--- config.mk ---
export PLATFORM = ihp-sg13g2
export DESIGN_NAME = eth_rx_deframer_flat
export DESIGN_NICKNAME = d
export VERILOG_FILES = /design/src/rtl/eth_rx_deframer_pkg.sv /design/src/rtl/eth_rx_deframer_if.sv /design/src/rtl/eth_rx_deframer_realign.sv /design/src/rtl/eth_rx_deframer.sv /design/src/flat_wrapper.sv
export SDC_FILE = /design/constraint.sdc
export NUM_CORES = 1
export LEC_CHECK = 0
export ABC_AREA = 1
export ABC_CLOCK_PERIOD_IN_PS = 3300
export BUFFER_PORTS_ARGS = -buffer_cell sg13g2_buf_2
export CELL_PAD_IN_SITES_DETAIL_PLACEMENT = 1
export CELL_PAD_IN_SITES_GLOBAL_PLACEMENT = 1
export CORE_ASPECT_RATIO = 1.25
export CORE_MARGIN = 24
export CORE_UTILIZATION = 45
export CTS_BUF_LIST = sg13g2_buf_8 sg13g2_buf_16
export DETAILED_ROUTE_END_ITERATION = 16
export PLACE_DENSITY = 0.86
export SLEW_MARGIN = 20
export SYNTH_ARGS = -nofsm -noshare
export SYNTH_HDL_FRONTEND = slang
export SYNTH_HIERARCHICAL = 1
export SYNTH_SLANG_ARGS = --single-unit
--- constraint.sdc ---
create_clock -name clk_sys_i -period 3.3 [get_ports clk_sys_i]
set_clock_uncertainty 0.1 [all_clocks]
set_input_delay 0.495 -clock clk_sys_i [delete_from_list [all_inputs] [get_ports clk_sys_i]]
set_output_delay 0.495 -clock clk_sys_i [all_outputs]
set_load 0.03 [all_outputs]
--- src/rtl/eth_rx_deframer_pkg.sv ---
// Shared constants, FSM state encoding and realign command set for the
// Ethernet RX deframer.
package eth_rx_deframer_pkg;

   localparam int          ETH_HDR_BYTES = 14;
   localparam logic [47:0] MAC_BCAST     = 48'hFFFF_FFFF_FFFF;

   typedef enum logic [2:0] {
      S_HDR0,
      S_HDR1,
      S_HDR2,
      S_HDR3,
      S_PAYLOAD,
      S_DROP,
      S_FLUSH
   } state_t;

   // Operations the header FSM asks of the realign/output stage each cycle.
   typedef enum logic [2:0] {
      CMD_NONE,
      CMD_HOLD,   // park in[15:0] (first two payload bytes), no output
      CMD_PASS,   // emit {held, in[31:16]}, park in[15:0]
      CMD_FLUSH,  // emit {held, 16'h0} as the final beat
      CMD_TRUNC   // emit {held, 16'h0} as an errored final beat
   } rcmd_t;

   // Trailing empty count of the extra beat when the last input beat
   // carried three or four valid bytes.
   function automatic logic [1:0] flush_empty(input logic [1:0] in_empty);
      return in_empty + 2'd2;
   endfunction

endpackage

--- src/rtl/eth_rx_deframer_if.sv ---
// Avalon-ST style packet stream (ready latency 0).
interface eth_rx_deframer_if;
   logic [31:0] data;
   logic [1:0]  empty;
   logic        valid;
   logic        sop;
   logic        eop;
   logic        ready;

   modport master (output data, empty, valid, sop, eop, input ready);
   modport slave  (input data, empty, valid, sop, eop, output ready);
endinterface

--- src/rtl/eth_rx_deframer_realign.sv ---
// Payload realignment by two bytes plus the single output register stage.
module eth_rx_deframer_realign
   import eth_rx_deframer_pkg::*;
(
   input  logic        clk_sys_i,
   input  logic        rst_sys_i,
   input  rcmd_t       cmd,
   input  logic [31:0] in_data,
   input  logic        in_eop,
   input  logic [1:0]  in_empty,
   output logic        out_free,
   output logic        err_o,
   eth_rx_deframer_if.master tx
);

   logic [15:0] held;
   logic [1:0]  fl_empty;
   logic        first;

   assign out_free = ~tx.valid | tx.ready;

   // Holding register, pending flush size and output beat register.
   always_ff @(posedge clk_sys_i or posedge rst_sys_i) begin
      if (rst_sys_i) begin
         held     <= 16'h0;
         fl_empty <= 2'd0;
         first    <= 1'b0;
         tx.valid <= 1'b0;
         tx.data  <= 32'h0;
         tx.empty <= 2'd0;
         tx.sop   <= 1'b0;
         tx.eop   <= 1'b0;
         err_o    <= 1'b0;
      end else begin
         if (out_free)
            tx.valid <= 1'b0;
         case (cmd)
            CMD_HOLD: begin
               held     <= in_data[15:0];
               fl_empty <= flush_empty(in_empty);
               first    <= 1'b1;
            end
            CMD_PASS: begin
               tx.data  <= {held, in_data[31:16]};
               tx.valid <= 1'b1;
               tx.sop   <= first;
               err_o    <= 1'b0;
               first    <= 1'b0;
               held     <= in_data[15:0];
               fl_empty <= flush_empty(in_empty);
               // Up to two valid bytes fit in this beat; more spill into a flush beat.
               if (in_eop && in_empty >= 2'd2) begin
                  tx.eop   <= 1'b1;
                  tx.empty <= in_empty - 2'd2;
               end else begin
                  tx.eop   <= 1'b0;
                  tx.empty <= 2'd0;
               end
            end
            CMD_FLUSH, CMD_TRUNC: begin
               tx.data  <= {held, 16'h0};
               tx.valid <= 1'b1;
               tx.sop   <= first;
               tx.eop   <= 1'b1;
               tx.empty <= (cmd == CMD_TRUNC) ? 2'd2 : fl_empty;
               err_o    <= (cmd == CMD_TRUNC);
               first    <= 1'b0;
            end
            default: ;
         endcase
      end
   end

endmodule

--- src/rtl/eth_rx_deframer.sv ---
// Ethernet RX deframer: strips the 14-byte MAC header, filters on the
// destination address, captures src/ethertype and counts frames/drops.
module eth_rx_deframer
   import eth_rx_deframer_pkg::*;
#(
   parameter int ACCEPT_BCAST = 1,
   parameter int PROMISC      = 0,
   parameter int CNT_W        = 16
)(
   input  logic             clk_sys_i,
   input  logic             rst_sys_i,
   input  logic [47:0]      mac_local_i,
   eth_rx_deframer_if.slave  rx,
   eth_rx_deframer_if.master tx,
   output logic             err_o,
   output logic [47:0]      mac_src_o,
   output logic [15:0]      ethertype_o,
   output logic             hdr_valid_o,
   output logic [CNT_W-1:0] frame_cnt_o,
   output logic [CNT_W-1:0] drop_cnt_o
);

   state_t      state, state_n;
   rcmd_t       cmd;
   logic        rdy, out_free, dst_ok;
   logic [1:0]  drop_inc;
   logic        fr_inc;
   logic        ld_w0, ld_w1, ld_w2, ld_hdr;
   logic [31:0] w0_q;
   logic [15:0] src_hi;
   logic [31:0] src_lo;
   logic [47:0] dst;

   assign dst      = {w0_q, rx.data[31:16]};
   assign dst_ok   = (PROMISC != 0) || (dst == mac_local_i) ||
                     ((ACCEPT_BCAST != 0) && (dst == MAC_BCAST));
   assign rx.ready = rdy & ~rst_sys_i;
   assign fr_inc   = tx.valid & tx.eop & tx.ready;

   eth_rx_deframer_realign u_realign (
      .clk_sys_i (clk_sys_i),
      .rst_sys_i (rst_sys_i),
      .cmd       (cmd),
      .in_data   (rx.data),
      .in_eop    (rx.eop),
      .in_empty  (rx.empty),
      .out_free  (out_free),
      .err_o     (err_o),
      .tx        (tx)
   );

   // State register and frame/drop counters.
   always_ff @(posedge clk_sys_i or posedge rst_sys_i) begin
      if (rst_sys_i) begin
         state       <= S_HDR0;
         frame_cnt_o <= '0;
         drop_cnt_o  <= '0;
      end else begin
         state       <= state_n;
         frame_cnt_o <= frame_cnt_o + CNT_W'(fr_inc);
         drop_cnt_o  <= drop_cnt_o + CNT_W'(drop_inc);
      end
   end

   // Header words held until the frame proves worth reporting.
   always_ff @(posedge clk_sys_i) begin
      if (ld_w0) w0_q   <= rx.data;
      if (ld_w1) src_hi <= rx.data[15:0];
      if (ld_w2) src_lo <= rx.data;
   end

   // Published header of the last accepted frame.
   always_ff @(posedge clk_sys_i or posedge rst_sys_i) begin
      if (rst_sys_i) begin
         mac_src_o   <= 48'h0;
         ethertype_o <= 16'h0;
         hdr_valid_o <= 1'b0;
      end else begin
         hdr_valid_o <= ld_hdr;
         if (ld_hdr) begin
            mac_src_o   <= {src_hi, src_lo};
            ethertype_o <= rx.data[31:16];
         end
      end
   end

   // Next state, input ready, realign command and counter increments.
   always_comb begin
      state_n  = state;
      cmd      = CMD_NONE;
      rdy      = out_free;
      drop_inc = 2'd0;
      ld_w0    = 1'b0;
      ld_w1    = 1'b0;
      ld_w2    = 1'b0;
      ld_hdr   = 1'b0;
      case (state)
         S_HDR0: begin
            if (rx.valid && !rx.sop) begin
               rdy = 1'b1;
            end else if (rx.valid && rdy) begin
               if (rx.eop) begin
                  drop_inc = 2'd1;
               end else begin
                  ld_w0   = 1'b1;
                  state_n = S_HDR1;
               end
            end
         end
         S_PAYLOAD: begin
            // A new sop cuts the frame short; it is taken again from HDR0.
            if (rx.valid && rx.sop) begin
               rdy = 1'b0;
               if (out_free) begin
                  cmd     = CMD_TRUNC;
                  state_n = S_HDR0;
               end
            end else if (rx.valid && rdy) begin
               cmd = CMD_PASS;
               if (rx.eop)
                  state_n = (rx.empty >= 2'd2) ? S_HDR0 : S_FLUSH;
            end
         end
         S_FLUSH: begin
            rdy = 1'b0;
            if (out_free) begin
               cmd     = CMD_FLUSH;
               state_n = S_HDR0;
            end
         end
         default: begin
            if (state == S_DROP)
               rdy = 1'b1;
            if (rx.valid && rdy) begin
               if (rx.sop) begin
                  // Current frame is abandoned; a sop+eop beat is itself a runt.
                  drop_inc = rx.eop ? 2'd2 : 2'd1;
                  ld_w0    = ~rx.eop;
                  state_n  = rx.eop ? S_HDR0 : S_HDR1;
               end else if (rx.eop && !(state == S_HDR3 && rx.empty < 2'd2)) begin
                  drop_inc = 2'd1;
                  state_n  = S_HDR0;
               end else begin
                  case (state)
                     S_HDR1: begin
                        ld_w1   = 1'b1;
                        state_n = dst_ok ? S_HDR2 : S_DROP;
                     end
                     S_HDR2: begin
                        ld_w2   = 1'b1;
                        state_n = S_HDR3;
                     end
                     S_HDR3: begin
                        cmd     = CMD_HOLD;
                        ld_hdr  = 1'b1;
                        state_n = rx.eop ? S_FLUSH : S_PAYLOAD;
                     end
                     default: ;
                  endcase
               end
            end
         end
      endcase
   end

endmodule
--- src/flat_wrapper.sv ---
// flat-port wrapper written by rule: the top's interface ports become plain ports
module eth_rx_deframer_flat import eth_rx_deframer_pkg::*;
#(
   parameter int ACCEPT_BCAST = 1,
   parameter int PROMISC      = 0,
   parameter int CNT_W        = 16
)
  (clk_sys_i, rst_sys_i, mac_local_i, err_o, mac_src_o, ethertype_o, hdr_valid_o, frame_cnt_o, drop_cnt_o, rx_data, rx_empty, rx_valid, rx_sop, rx_eop, rx_ready, tx_data, tx_empty, tx_valid, tx_sop, tx_eop, tx_ready);
  eth_rx_deframer_if rx_i ();
  eth_rx_deframer_if tx_i ();
  input  logic clk_sys_i;
  input  logic rst_sys_i;
  input  logic [47:0] mac_local_i;
  output logic err_o;
  output logic [47:0] mac_src_o;
  output logic [15:0] ethertype_o;
  output logic hdr_valid_o;
  output logic [CNT_W-1:0] frame_cnt_o;
  output logic [CNT_W-1:0] drop_cnt_o;
  input wire logic [$bits(rx_i.data)-1:0] rx_data;
  input wire logic [$bits(rx_i.empty)-1:0] rx_empty;
  input wire logic [$bits(rx_i.valid)-1:0] rx_valid;
  input wire logic [$bits(rx_i.sop)-1:0] rx_sop;
  input wire logic [$bits(rx_i.eop)-1:0] rx_eop;
  output wire logic [$bits(rx_i.ready)-1:0] rx_ready;
  output wire logic [$bits(tx_i.data)-1:0] tx_data;
  output wire logic [$bits(tx_i.empty)-1:0] tx_empty;
  output wire logic [$bits(tx_i.valid)-1:0] tx_valid;
  output wire logic [$bits(tx_i.sop)-1:0] tx_sop;
  output wire logic [$bits(tx_i.eop)-1:0] tx_eop;
  input wire logic [$bits(tx_i.ready)-1:0] tx_ready;
  assign rx_i.data = rx_data;
  assign rx_i.empty = rx_empty;
  assign rx_i.valid = rx_valid;
  assign rx_i.sop = rx_sop;
  assign rx_i.eop = rx_eop;
  assign rx_ready = rx_i.ready;
  assign tx_data = tx_i.data;
  assign tx_empty = tx_i.empty;
  assign tx_valid = tx_i.valid;
  assign tx_sop = tx_i.sop;
  assign tx_eop = tx_i.eop;
  assign tx_i.ready = tx_ready;
  eth_rx_deframer #(.ACCEPT_BCAST(ACCEPT_BCAST), .PROMISC(PROMISC), .CNT_W(CNT_W)) u_core (.clk_sys_i(clk_sys_i), .rst_sys_i(rst_sys_i), .mac_local_i(mac_local_i), .rx(rx_i), .tx(tx_i), .err_o(err_o), .mac_src_o(mac_src_o), .ethertype_o(ethertype_o), .hdr_valid_o(hdr_valid_o), .frame_cnt_o(frame_cnt_o), .drop_cnt_o(drop_cnt_o));
endmodule
# After elaboration in Yosys (flattened, before gate mapping)
# Index checks and enable logic that the tools add are counted.
dict set report op_classes {
  multipliers 0
  n_div 0
  bitwise 7
  n_reduce_logical 22
  n_addsub 4
  mux 69
  n_lt_le_gt_ge 2
  shifts 0
  n_eq_ne 17
}
# op n
set ops {}
lappend ops {{$pmux 32 s2} 1}
lappend ops {{$mux 3} 17}
lappend ops {{$eq 48x48->1} 1}
lappend ops {{$eq 48x48->1 const B} 1}
lappend ops {{$mux 1} 31}
lappend ops {{$pmux 3 s3} 3}
lappend ops {{$mux 2} 10}
lappend ops {{$add 16x1->16} 1}
lappend ops {{$add 16x2->16} 1}
lappend ops {{$eq 3x2->1 const B} 4}
lappend ops {{$eq 3x3->1 const B} 4}
lappend ops {{$pmux 1 s2} 4}
lappend ops {{$pmux 2 s2} 2}
lappend ops {{$reduce_bool 8->1} 1}
lappend ops {{$logic_and 1x1->1} 7}
lappend ops {{$reduce_and 7->1} 1}
lappend ops {{$eq 3x1->1 const B} 2}
lappend ops {{$reduce_bool 2->1} 3}
lappend ops {{$reduce_or 2->1} 3}
lappend ops {{$reduce_or 3->1} 2}
lappend ops {{$ne 2x2->1 const B} 2}
lappend ops {{$reduce_bool 4->1} 1}
lappend ops {{$and 1x1->1} 3}
lappend ops {{$logic_not 3->1} 1}
lappend ops {{12 further kinds} 15}
dict set report word_totals {
  output_inout_bits 136
  romBits 0
  wordCells 139
  latch_bits 0
  memories 0
  register_bits 237
  input_bits 88
  ram_bits 0
}

# Logic depth before layout (Yosys ltp)
# Gate-level depths: netlist of the first run.
dict set report depth {
  depth_word 11
  mapped_depth 18
}

# Hierarchy
# Netlist of the first run, hierarchy kept.
# module area_each_um2 cells_per_inst instances
set modules_own_cells {}
lappend modules_own_cells {eth_rx_deframer 14522.2 746 1}
lappend modules_own_cells {eth_rx_deframer_realign 4430.8 239 1}

# Worst setup path before layout of the first run
# No wires, ideal clock.
dict set report synth_path {
  path_type {in2reg}
  startpoint {input tx_ready}
  endpoint {register u_core.drop_cnt_o[15]}
  arrival_time_ns 2.073
  setup_time_ns 0.121
  stages 16
  setup_slack_ns 1.006
  required_time_ns 3.079
  cell_sequence {nand2b_1 > inv_2 > nand2_1 > nand3_1 > buf_4 > nor3_2 > xnor2_1 > nand2_2 > nand2_2 > nand4_1 > nor3_2 > nand4_1 > nor3_2 > nand4_1 > nand2_1 > nand2_1}
}
dict set report synth_between {
  elab_chain_cells 7
  word_cells_on_any_way 10
  classes_between {1 x add/sub; 6 x mux; 1 x bitwise; 2 x reduce/logical}
}
# element line_no
set synth_lines {}
lappend synth_lines {{from (decl)} flat_wrapper.sv:31} ;# input wire logic [$bits(tx_i.ready)-1:0] tx_ready;
lappend synth_lines {{$or 1x1->1 (*)} eth_rx_deframer_realign.sv:20} ;# assign out_free = ~tx.valid | tx.ready;
lappend synth_lines {{$mux 1} eth_rx_deframer.sv:132} ;# if (state == S_DROP)
lappend synth_lines {{$mux 1} eth_rx_deframer.sv:97} ;# case (state)
lappend synth_lines {{$logic_and 1x1->1} eth_rx_deframer.sv:134} ;# if (rx.valid && rdy) begin
lappend synth_lines {{$mux 2} eth_rx_deframer.sv:134}
lappend synth_lines {{$pmux 2 s2 (*)} eth_rx_deframer.sv:97}
lappend synth_lines {{$add 16x2->16 (*)} eth_rx_deframer.sv:61} ;# drop_cnt_o <= drop_cnt_o + CNT_W'(drop_inc);
lappend synth_lines {{to (signal assigned)} eth_rx_deframer.sv:61}
lappend synth_lines {{to (decl)} eth_rx_deframer.sv:20} ;# output logic [CNT_W-1:0] drop_cnt_o
# Every way passes the cells marked *; elsewhere a longest branch is shown, timed or not. The select of a mux whose other input is x is not followed.
# A chain may end at the register's enable or synchronous reset.

# Worst setup path in the final report of the first run
dict set report layout_path {
  startpoint {input tx_ready}
  endpoint {register u_core.drop_cnt_o[15]}
}
dict set report layout_between {
  elab_chain_cells 7
  word_cells_on_any_way 10
  classes_between {1 x add/sub; 6 x mux; 1 x bitwise; 2 x reduce/logical}
}
# element line_no
set layout_lines {}
lappend layout_lines {{$or 1x1->1 (*)} eth_rx_deframer_realign.sv:20}
lappend layout_lines {{via u_core.out_free} eth_rx_deframer.sv:25} ;# logic rdy, out_free, dst_ok;
lappend layout_lines {{$mux 1} eth_rx_deframer.sv:132}
lappend layout_lines {{$mux 1} eth_rx_deframer.sv:97}
lappend layout_lines {{$logic_and 1x1->1} eth_rx_deframer.sv:134}
lappend layout_lines {{$mux 2} eth_rx_deframer.sv:134}
lappend layout_lines {{$pmux 2 s2 (*)} eth_rx_deframer.sv:97}
lappend layout_lines {{$add 16x2->16 (*)} eth_rx_deframer.sv:61}
# Mark *: on every way through the listed nets, which the timed path passes. The rest lies on a longest branch. The select of a mux whose other input is x is not followed.

==> results.toml, run 1 <==
[timing]
finalSetupTns_ns = 0
slew_headroom = 0.8313
max_freq_mhz = 378.8
setup_violations = 0
drv_fanout = 0
finalHoldViolations = 0
slew_violations = 0
period_share = 0.7999
rsz0062_at_grt = "no"
min_period_ns = 2.640
tightestPinTransition_ns = 0.4229
fin_ws_ns = 0.6602

[clock_tree]
cts_tree = "done"
ctsHoldBuffers = 0
clkTransAtPathRegs_ns = 0.02
numClockSinks = 237
cts_setup_buffers = 0
insertion_delay_ns = 0.30
h-tree-depth = 3
cts_root_buffer = "buf_8"
numCtsBuffers = 39
cts_resized = 0
cts_max_path_buffers = 3

[floorplan]
n_tap_cell = 0
die_h_microns = 277.5
floorplan.die_area_sq_mm = 0.06425
fp-row-count = 60
io_pins = 224
fp.dieW_microns = 231.6
core_area_sq_mm = 0.04159
start_util = 0.4558

[setup_path]
worstSetupStartpointType = "input pin"
cpMostUsedCell = "nand2_1"
required_ns = 3.37
path_buf_inv = 2
r2r_setup_slack_ns = 0.72
crit_cells = 18
regToRegStartpoint = "u_core/u_realign/tx.valid$_DFFE_PP0P_"
worstPathMaxFanout = 7
worstSetupPathType = "in -> reg"
crit_chain = "buf_2 > nand2b_1 > inv_2 > nand2_1 > nand3_1 > nor2b_2 > nand2b_1 > nand2_1 > nand2_1 > nor2_1 > nor2b_1 > nor3_2 > nand4_1 > nor3_2 > nand4_1 > nor2_1 > nand4_1 > nand2_1"
cp_slowest_stage_delay_ns = 0.25
reg2regPathDepth = 17
reg2reg_to = "u_core/drop_cnt_o[15]$_DFF_PP0_"
cp_slowest_cell = "nand3_1"
cp.arrival_ns = 2.71
crit_family = "simple AND/OR/NAND/NOR gates"
end_kind = "flip-flop"

[synth]
synth-seq-area-share = 0.6126
synth_cell_types = 35
synth_area_per_cell_sq_um = 19.24
ys_seq_elements = 237
synth_area_sq_mm = 0.01895
ys_warn_count = 5
yosys-top-cells-area = "dfrbpq_1, o21ai_1, nand2_1"
synth_top_area_frac = 0.6126
synth_top_area_cell = "dfrbpq_1"
syn_inst = 985

[pwr]
netSwitchingFraction = 0.2702
power_frac_comb = 0.231
clkPwrFrac = 0.225
p_leak_nw = 1165
vdd_drop_max_mv = 4.588
sequentialPowerShare = 0.544
p_per_area_mw_per_mm2 = 474.1
switchingPower_mw = 2.967
p_int_mw = 8.012

[route]
drc = 0
dr_total_vias = 8082
drt_iter0_drc = 523
finalWirelength_microns = 46280
viasPerCell = 5.938
first_pass_iters = 4
ant_nets = 0
wl_per_cell_microns = 34.01

[grt]
grt_pass1_vias = 8486
grt_remaining_overflow = 0
grt_max_degree = 9
track_usage = 0.09355
grt_pass1_wl_microns = 67300
antenna_found_initial = 0

[placement]
pre_cts_ws_ns = 0.4307
port_buffers = 223
routabilityCongestion = 0.5625
hpwl_microns = 36880

[layout]
final_common_cell = "dfrbpq_1"
final.fill_count = 2674
drive_above_1_share = 0.2263
finalNetCount = 1448
syn2layout_area_growth_pct = 22.21
layout_common_cells = "dfrbpq_1, buf_2, nand2_1"
n_antenna_cell = 0

[flow_run]
maxCapViolCount = 0

[min_path]
hold_end = "u_core/frame_cnt_o[15]$_DFF_PP0_"
min_from = "u_core/frame_cnt_o[15]$_DFF_PP0_"
min_path_type = "reg -> reg"
hold_depth = 1

[status]
outcome = "finished clean"
[per-layer routing]
layer | wire length [microns] | vias up | share of wire | GRT usage
Metal1 | - | 4118 | - | -
Metal3 | 19100 | 170 | 0.41 | 0.1371
Metal4 | 1564 | 0 | 0.034 | 0.003191
Metal5 | 0 | - | 0 | 0
Metal2 | 25620 | 3794 | 0.55 | 0.2465
[per-stage QoR]
step	cells	hold slack, ns	area [sq um]	total power, mW	utilization
final	1361	0.1809	23160	10.98	0.5570
after global routing	1361	0.1952	23160	11.43	0.5570
after CTS	1361	0.1886	23160	11.02	0.5570
after detailed placement	1319	0.1732	21480	8.523	0.5164
after global placement	1319	0.1690	21480	8.398	0.5164
after floorplan	1064	0.1680	19530	7.664	-
[power groups by stage]
stage / combinational (mW) / sequential, mW / clock [mW]
after floorplan: 1.31 / 6.35 / 0
after global placement: 2.43 / 5.97 / 0
after detailed placement: 2.52 / 6.01 / 0
after CTS: 2.55 / 5.99 / 2.48
after global routing: 2.77 / 6.07 / 2.59
final: 2.54 / 5.98 / 2.47
[cell type report]
class / count / area (sq um) / share of cell area
Multi-Input combinational cell: 597 / 6100 / 0.2634
Tie cell: 80 / 580.6 / 0.02507
Clock buffer: 42 / 1687 / 0.07285
Timing Repair Buffer: 298 / 2575 / 0.1112
Sequential cell: 237 / 11610 / 0.5013
Inverter: 107 / 609.6 / 0.02632
[synthesized netlist by cell type]
master    count
dfrbpq_1    237
nand2_1     145
o21ai_1     142
inv_1       102
xor2_1       51
mux2_1       48
nor2_1       38
a21oi_1      35
buf_1        28
nand4_1      23
nand2_2      20
nor4_1       15
nand3_1      14
xnor2_1      14
nor2b_1      10
buf_8         9
a22oi_1       7
nor3_2        7
nand2b_1      6
nor2b_2       5
buf_16        4
nor3_1        4
nor2_2        3
a21o_1        2
and2_1        2
and3_1        2
buf_4         2
inv_2         2
inv_4         2
a21oi_2       1
a221oi_1      1
inv_8         1
nand2b_2      1
nand3b_1      1
tiehi         1
[worst max-delay path by stage]
stage,from,to,slack (ns)
2_1_floorplan,rst_sys_i,u_core/drop_cnt_o[0]$_DFF_PP0_,0.78
3_3_place_gp,tx_ready,u_core/drop_cnt_o[15]$_DFF_PP0_,0.61
3_5_place_dp,tx_ready,u_core/drop_cnt_o[15]$_DFF_PP0_,0.43
4_1_cts,tx_ready,u_core/drop_cnt_o[15]$_DFF_PP0_,0.73
5_1_grt,tx_ready,u_core/drop_cnt_o[15]$_DFF_PP0_,0.45
6_report,tx_ready,u_core/drop_cnt_o[15]$_DFF_PP0_,0.66
[cells by family after synthesis]
group,share of synthesized area
XOR/XNOR,0.04978
buffers and inverters,0.06519
multiplexers,0.04595
other,0.0003829
AO/OA/AOI/OAI,0.09160
AND/OR/NAND/NOR,0.1345
flip-flops,0.6126
[flip-flops by register name, summed over array words and instances, names as in the netlist]
| name | flops |
|---|---|
| u_core/hdr_valid_o | 1 |
| u_core/u_realign/held | 16 |
| u_core/w0_q | 32 |
| u_core/u_realign/err_o | 1 |
| u_core/ethertype_o | 16 |
| u_core/drop_cnt_o | 16 |
| u_core/u_realign/tx.data | 32 |
| u_core/u_realign/first | 1 |
| u_core/src_lo | 32 |
| u_core/mac_src_o | 48 |
| u_core/u_realign/fl_empty | 2 |
| u_core/u_realign/tx.valid | 1 |
| u_core/frame_cnt_o | 16 |
| u_core/state | 3 |
| u_core/u_realign/tx.sop | 1 |
| u_core/u_realign/tx.eop | 1 |
| u_core/u_realign/tx.empty | 2 |
| u_core/src_hi | 16 |
(Power assumes the default switching activity.)
==> run 2, diff against run 1 <==
--- a/config.mk
+++ b/config.mk
@@ -5,17 +5,17 @@
 export SDC_FILE = /design/constraint.sdc
 export NUM_CORES = 1
 export LEC_CHECK = 0
-export ABC_AREA = 1
-export ABC_CLOCK_PERIOD_IN_PS = 3300
+export ABC_AREA = 0
+export ABC_CLOCK_PERIOD_IN_PS = 2330
 export BUFFER_PORTS_ARGS = -buffer_cell sg13g2_buf_2
 export CELL_PAD_IN_SITES_DETAIL_PLACEMENT = 1
 export CELL_PAD_IN_SITES_GLOBAL_PLACEMENT = 1
 export CORE_ASPECT_RATIO = 1.25
 export CORE_MARGIN = 24
-export CORE_UTILIZATION = 45
+export CORE_UTILIZATION = 42
 export CTS_BUF_LIST = sg13g2_buf_8 sg13g2_buf_16
 export DETAILED_ROUTE_END_ITERATION = 16
-export PLACE_DENSITY = 0.86
+export PLACE_DENSITY = 0.82
 export SLEW_MARGIN = 20
 export SYNTH_ARGS = -nofsm -noshare
 export SYNTH_HDL_FRONTEND = slang
==> constraint.sdc (replaced) <==
create_clock -name clk_sys_i -period 2.33 [get_ports clk_sys_i]
set_clock_uncertainty 0.1 [all_clocks]
set_input_delay 0.3495 -clock clk_sys_i [delete_from_list [all_inputs] [get_ports clk_sys_i]]
set_output_delay 0.3495 -clock clk_sys_i [all_outputs]
set_load 0.03 [all_outputs]
==> run 2 against run 1 <==
Compared with the run above: wire length is 3.4% lower; largest power group unchanged; setup slack worse by 0.43 ns; combinational power is 17% lower; cell area is 0.28% higher; sequential power is 24% higher; count of clock-buffer cells in the layout stayed put; area after synthesis stayed put; first-iteration DRC count is 38% lower; synthesized cell count is 22% lower; largest cell class unchanged.
==> results.toml, run 2 <==
[grt]
grt_remaining_overflow = 0
grt_pass1_wl_microns = 64330
track_usage = 0.08553
grt_max_degree = 9
grt_pass1_vias = 7741
antenna_found_initial = 0

[clock_tree]
clkTransAtPathRegs_ns = 0.02
cts_tree = "done"
numClockSinks = 237
numCtsBuffers = 39
cts_resized = 0
cts_max_path_buffers = 3
cts_root_buffer = "buf_8"
cts_setup_buffers = 0
ctsHoldBuffers = 0
h-tree-depth = 3
insertion_delay_ns = 0.29

[route]
ant_nets = 0
drc = 0
finalWirelength_microns = 44690
dr_total_vias = 6997
viasPerCell = 6.079
first_pass_iters = 4
wl_per_cell_microns = 38.83
drt_iter0_drc = 326

[synth]
synth_cell_types = 33
syn_inst = 768
synth_area_sq_mm = 0.01895
synth_top_area_frac = 0.6126
ys_seq_elements = 237
synthFlopType = "dfrbpq_1"
ys_warn_count = 5
synth.top_cells.by_count = "dfrbpq_1, mux2_1, xnor2_1"
yosys-top-cells-area = "dfrbpq_1, mux2_1, xnor2_1"
synth-seq-area-share = 0.6126
synth_area_per_cell_sq_um = 24.68
yosysMostFrequentCell = "dfrbpq_1"
synth_top_area_cell = "dfrbpq_1"

[timing]
finalHoldViolations = 0
rsz0062_at_grt = "no"
max_freq_mhz = 476.0
slew_headroom = 0.8236
finalSetupTns_ns = 0
period_share = 0.9016
slew_violations = 0
min_period_ns = 2.101
drv_fanout = 0
setup_violations = 0
tightestPinTransition_ns = 0.4424

[pwr]
p_leak_nw = 1391
power.total_mw = 13.01
p_per_area_mw_per_mm2 = 560.1
vdd_drop_max_mv = 5.822

[layout]
syn2layout_area_growth_pct = 22.55
layout_common_cells = "dfrbpq_1, buf_2, mux2_1"
final.fill_count = 2693
largest_reg_flops = 48
finalNetCount = 1238
final_common_cell = "dfrbpq_1"
top_register = "u_core/mac_src_o"
stdcell_count = 1151
n_antenna_cell = 0
drive_above_1_share = 0.2485

[floorplan]
floorplan.die_area_sq_mm = 0.06795
io_pins = 224
die_h_microns = 285.5
core_area_sq_mm = 0.04443
fp-row-count = 62
fp.dieW_microns = 238.0
start_util = 0.4265
n_tap_cell = 0

[setup_path]
required_ns = 2.40
worstSetupPathType = "reg -> reg"
cp.arrival_ns = 2.18
worstPathMaxFanout = 8
r2r_setup_slack_ns = 0.23
end_kind = "flip-flop"
worstSetupStartpointType = "flip-flop"

[placement]
routabilityCongestion = 0.5510
numPlacedInstances = 1109
port_buffers = 223
hpwl_microns = 35640

[flow_run]
maxCapViolCount = 0

[min_path]
min_path_type = "in -> reg"

[status]
outcome = "finished clean"
## run 2: per-layer routing
metal | wire (microns) | global-route usage | vias to the layer above
Metal2 | 23700 | 0.2137 | 3301
Metal1 | - | - | 3582
Metal4 | 1332 | 0.005309 | 0
Metal3 | 19660 | 0.1327 | 114
Metal5 | 0 | 0 | -
## run 2: cell type report
cell class                 count  area [sq um]  area share
inverter                      18         99.79    0.004296
sequential                   237         11610      0.4998
multi-input combinational    476          6590      0.2837
clock buffer                  42          1687     0.07264
timing repair buffer         298          2660      0.1145
tie                           80         580.6     0.02500
## run 2: critical path, stage by stage, from the launching register on
cell      delay (ns)
dfrbpq_1        0.25
nand3b_1        0.17
o21ai_1         0.18
nand4_1         0.23
a21oi_1         0.28
nor2_1          0.17
a21oi_2         0.20
buf_8           0.15
buf_8           0.09
mux2_1          0.16
## run 2: final timing paths
kind | from | to | depth (start not counted)
worst max-delay path | u_core/state[0]$_DFFE_PP0P_ | u_core/u_realign/tx.data[19]$_DFFE_PP0P_ | 9
worst min-delay path | tx_ready | u_core/frame_cnt_o[0]$_DFF_PP0_ | 3
worst min register to register | u_core/drop_cnt_o[15]$_DFF_PP0_ | u_core/drop_cnt_o[15]$_DFF_PP0_ | 1
worst max register to register | u_core/state[0]$_DFFE_PP0P_ | u_core/u_realign/tx.data[19]$_DFFE_PP0P_ | 9
max in group asynchronous | rst_sys_i | u_core/mac_src_o[47]$_DFFE_PP0P_ | 4
min in group asynchronous | rst_sys_i | u_core/mac_src_o[23]$_DFFE_PP0P_ | 2
## run 2: cells by family after synthesis
group                  share of synthesized area
flip-flops                                0.6126
multiplexers                              0.1723
AND/OR/NAND/NOR                          0.08195
XOR/XNOR                                 0.06280
AO/OA/AOI/OAI                            0.03063
buffers and inverters                    0.03935
other                                  0.0003829
## run 2: metrics by stage
step | hold WS (ns) | cell area, sq um | worst slack [ns] | utilization
floorplan | 0.1939 | 19530 | 0.5488 | -
global route | 0.1551 | 23230 | 0.03883 | 0.5227
global placement | 0.1655 | 21540 | 0.3411 | 0.4848
CTS | 0.1447 | 23230 | 0.2753 | 0.5227
detailed placement | 0.1731 | 21540 | 0.2710 | 0.4848
finish | 0.1671 | 23230 | 0.2294 | 0.5227
## run 2: power by group
| part | switching [mW] | total (mW) | internal, mW |
|---|---|---|---|
| clock network | 1.21 | 3.52 | 2.31 |
| registers | 0.537 | 7.39 | 6.85 |
| logic | 1.06 | 2.11 | 1.05 |
==> run 3, diff against run 2 <==
--- a/config.mk
+++ b/config.mk
@@ -7,14 +7,14 @@
 export LEC_CHECK = 0
 export ABC_AREA = 0
 export ABC_CLOCK_PERIOD_IN_PS = 2330
-export BUFFER_PORTS_ARGS = -buffer_cell sg13g2_buf_2
 export CELL_PAD_IN_SITES_DETAIL_PLACEMENT = 1
 export CELL_PAD_IN_SITES_GLOBAL_PLACEMENT = 1
 export CORE_ASPECT_RATIO = 1.25
 export CORE_MARGIN = 24
-export CORE_UTILIZATION = 42
+export CORE_UTILIZATION = 47
 export CTS_BUF_LIST = sg13g2_buf_8 sg13g2_buf_16
 export DETAILED_ROUTE_END_ITERATION = 16
+export DONT_BUFFER_PORTS = 1
 export PLACE_DENSITY = 0.82
 export SLEW_MARGIN = 20
 export SYNTH_ARGS = -nofsm -noshare
==> run 3 against run 2 <==
Compared with the run above: register-to-register slack barely moved; combinational power down 35%; non-clock buffer count shrank 228.
==> results.toml, run 3 (same netlist as run 2, synthesis figures left out) <==
[setup_path]
worstPathMaxFanout = 7
r2r_setup_slack_ns = 0.24
crit_chain = "nand3b_1 > o21ai_1 > nand4_1 > a21oi_1 > nor2_1 > a21oi_2 > buf_1 > buf_1 > a21o_1"
required_ns = 2.40
crit_cells = 9
cp_slowest_stage_delay_ns = 0.25
reg2regPathDepth = 9
setup.worst_path.start = "u_core/state[2]$_DFFE_PP0P_"
cp-endpoint = "u_core/u_realign/tx.data[7]$_DFFE_PP0P_"
cp_slowest_cell = "a21oi_1"
end_kind = "flip-flop"
cp.arrival_ns = 2.16
reg2reg_to = "u_core/u_realign/tx.data[7]$_DFFE_PP0P_"
worstSetupPathType = "reg -> reg"
regToRegStartpoint = "u_core/state[2]$_DFFE_PP0P_"
worstSetupStartpointType = "flip-flop"
crit_family = "compound AO/OA/AOI/OAI gates"
path_buf_inv = 2
cpMostUsedCell = "buf_1"

[floorplan]
n_tap_cell = 0
start_util = 0.4816
fp-row-count = 58
core_area_sq_mm = 0.03936
io_pins = 224
floorplan.die_area_sq_mm = 0.06203
fp.dieW_microns = 227.6
die_h_microns = 272.5

[layout]
final_common_cell = "dfrbpq_1"
finalCoreUtilization = 0.5378
top_register = "u_core/mac_src_o"
syn2layout_area_growth_pct = 11.68
postLayoutCellArea_sq_mm = 0.02117
layout_common_cells = "dfrbpq_1, mux2_1, tiehi"
finalNetCount = 1010
n_antenna_cell = 0
drive_above_1_share = 0.06934
largest_reg_flops = 48

[grt]
grt_remaining_overflow = 0
grt_max_degree = 14
grt_pass1_wl_microns = 59890
grt_pass1_vias = 6802
track_usage = 0.08958
antenna_found_initial = 0

[pwr]
power.total_mw = 12.64
p_per_area_mw_per_mm2 = 597.2
vdd_drop_max_mv = 7.291
p_leak_nw = 1211

[route]
ant_nets = 0
drt_iter0_drc = 257
dr_total_vias = 6322
first_pass_iters = 4
viasPerCell = 6.849
drc = 0
finalWirelength_microns = 42470
wl_per_cell_microns = 46.01

[timing]
period_share = 0.8982
min_period_ns = 2.093
finalSetupTns_ns = 0
max_freq_mhz = 477.8
fin_ws_ns = 0.2373
tightestPinTransition_ns = 0.4470
finalHoldViolations = 0
slew_headroom = 0.8217
drv_fanout = 0
slew_violations = 0
rsz0062_at_grt = "no"
setup_violations = 0

[clock_tree]
insertion_delay_ns = 0.29
cts_root_buffer = "buf_8"
cts_tree = "done"
numCtsBuffers = 39
h-tree-depth = 3
cts_max_path_buffers = 3
cts_setup_buffers = 0
ctsHoldBuffers = 0
cts_resized = 0
clkTransAtPathRegs_ns = 0.02
numClockSinks = 237

[placement]
place_area_sq_mm = 0.01948
hpwl_microns = 33940
pre_cts_ws_ns = 0.2915
routabilityCongestion = 0.5660
port_buffers = 0

[status]
outcome = "finished clean"

[min_path]
min_path_type = "in -> reg"

[flow_run]
maxCapViolCount = 0
[run 3: cell types whose count changed in the layout (fill, tap and decap cells not counted)]
cell,previous run,this run
buf_1,59,53
buf_2,234,11
buf_4,1,3
buf_8,14,13
[run 3: cell type report]
class	count	area, sq um
clock buffers	42	1687
fillers	2263	18190
inverters	18	99.79
multi-input cells	476	6590
flip-flops and latches	237	11610
tie cells	80	580.6
repair buffers	70	598.8
[run 3: power breakdown]
part / internal (mW) / total (mW) / switching (mW)
Combinational: 0.826 / 1.37 / 0.540
Sequential: 6.85 / 7.79 / 0.941
Clock: 2.31 / 3.48 / 1.18
Total: 9.98 / 12.6 / 2.66
[run 3: worst min-delay path by stage]
stage                                    startpoint                                  endpoint  slack, ns  depth (start not counted)
6_report                                rx_empty[1]       u_core/u_realign/tx.eop$_DFFE_PP0P_       0.07                          2
5_1_grt                                 rx_empty[1]       u_core/u_realign/tx.eop$_DFFE_PP0P_       0.05                          2
2_1_floorplan    u_core/u_realign/first$_DFFE_PP0P_        u_core/u_realign/first$_DFFE_PP0P_       0.19                          2
3_3_place_gp            u_core/src_lo[20]$_DFFE_PP_          u_core/mac_src_o[20]$_DFFE_PP0P_       0.21                          1
4_1_cts                                 rx_empty[1]       u_core/u_realign/tx.eop$_DFFE_PP0P_       0.05                          2
3_5_place_dp   u_core/u_realign/held[8]$_DFFE_PP0P_  u_core/u_realign/tx.data[24]$_DFFE_PP0P_       0.21                          1
[run 3: routing by layer]
layer	share of wire	wire [microns]	track usage	vias up
Metal5	0.000071	3	0	-
Metal4	0.015	630	0.002136	2
Metal3	0.46	19330	0.1431	86
Metal2	0.53	22510	0.2216	3097
Metal1	-	-	-	3137
[run 3: stage by stage]
step / hold WS, ns / instances
global route: 0.05484 / 923
CTS: 0.05314 / 923
global placement: 0.2062 / 881
finish: 0.07236 / 923
floorplan: 0.1939 / 847
detailed placement: 0.2057 / 881
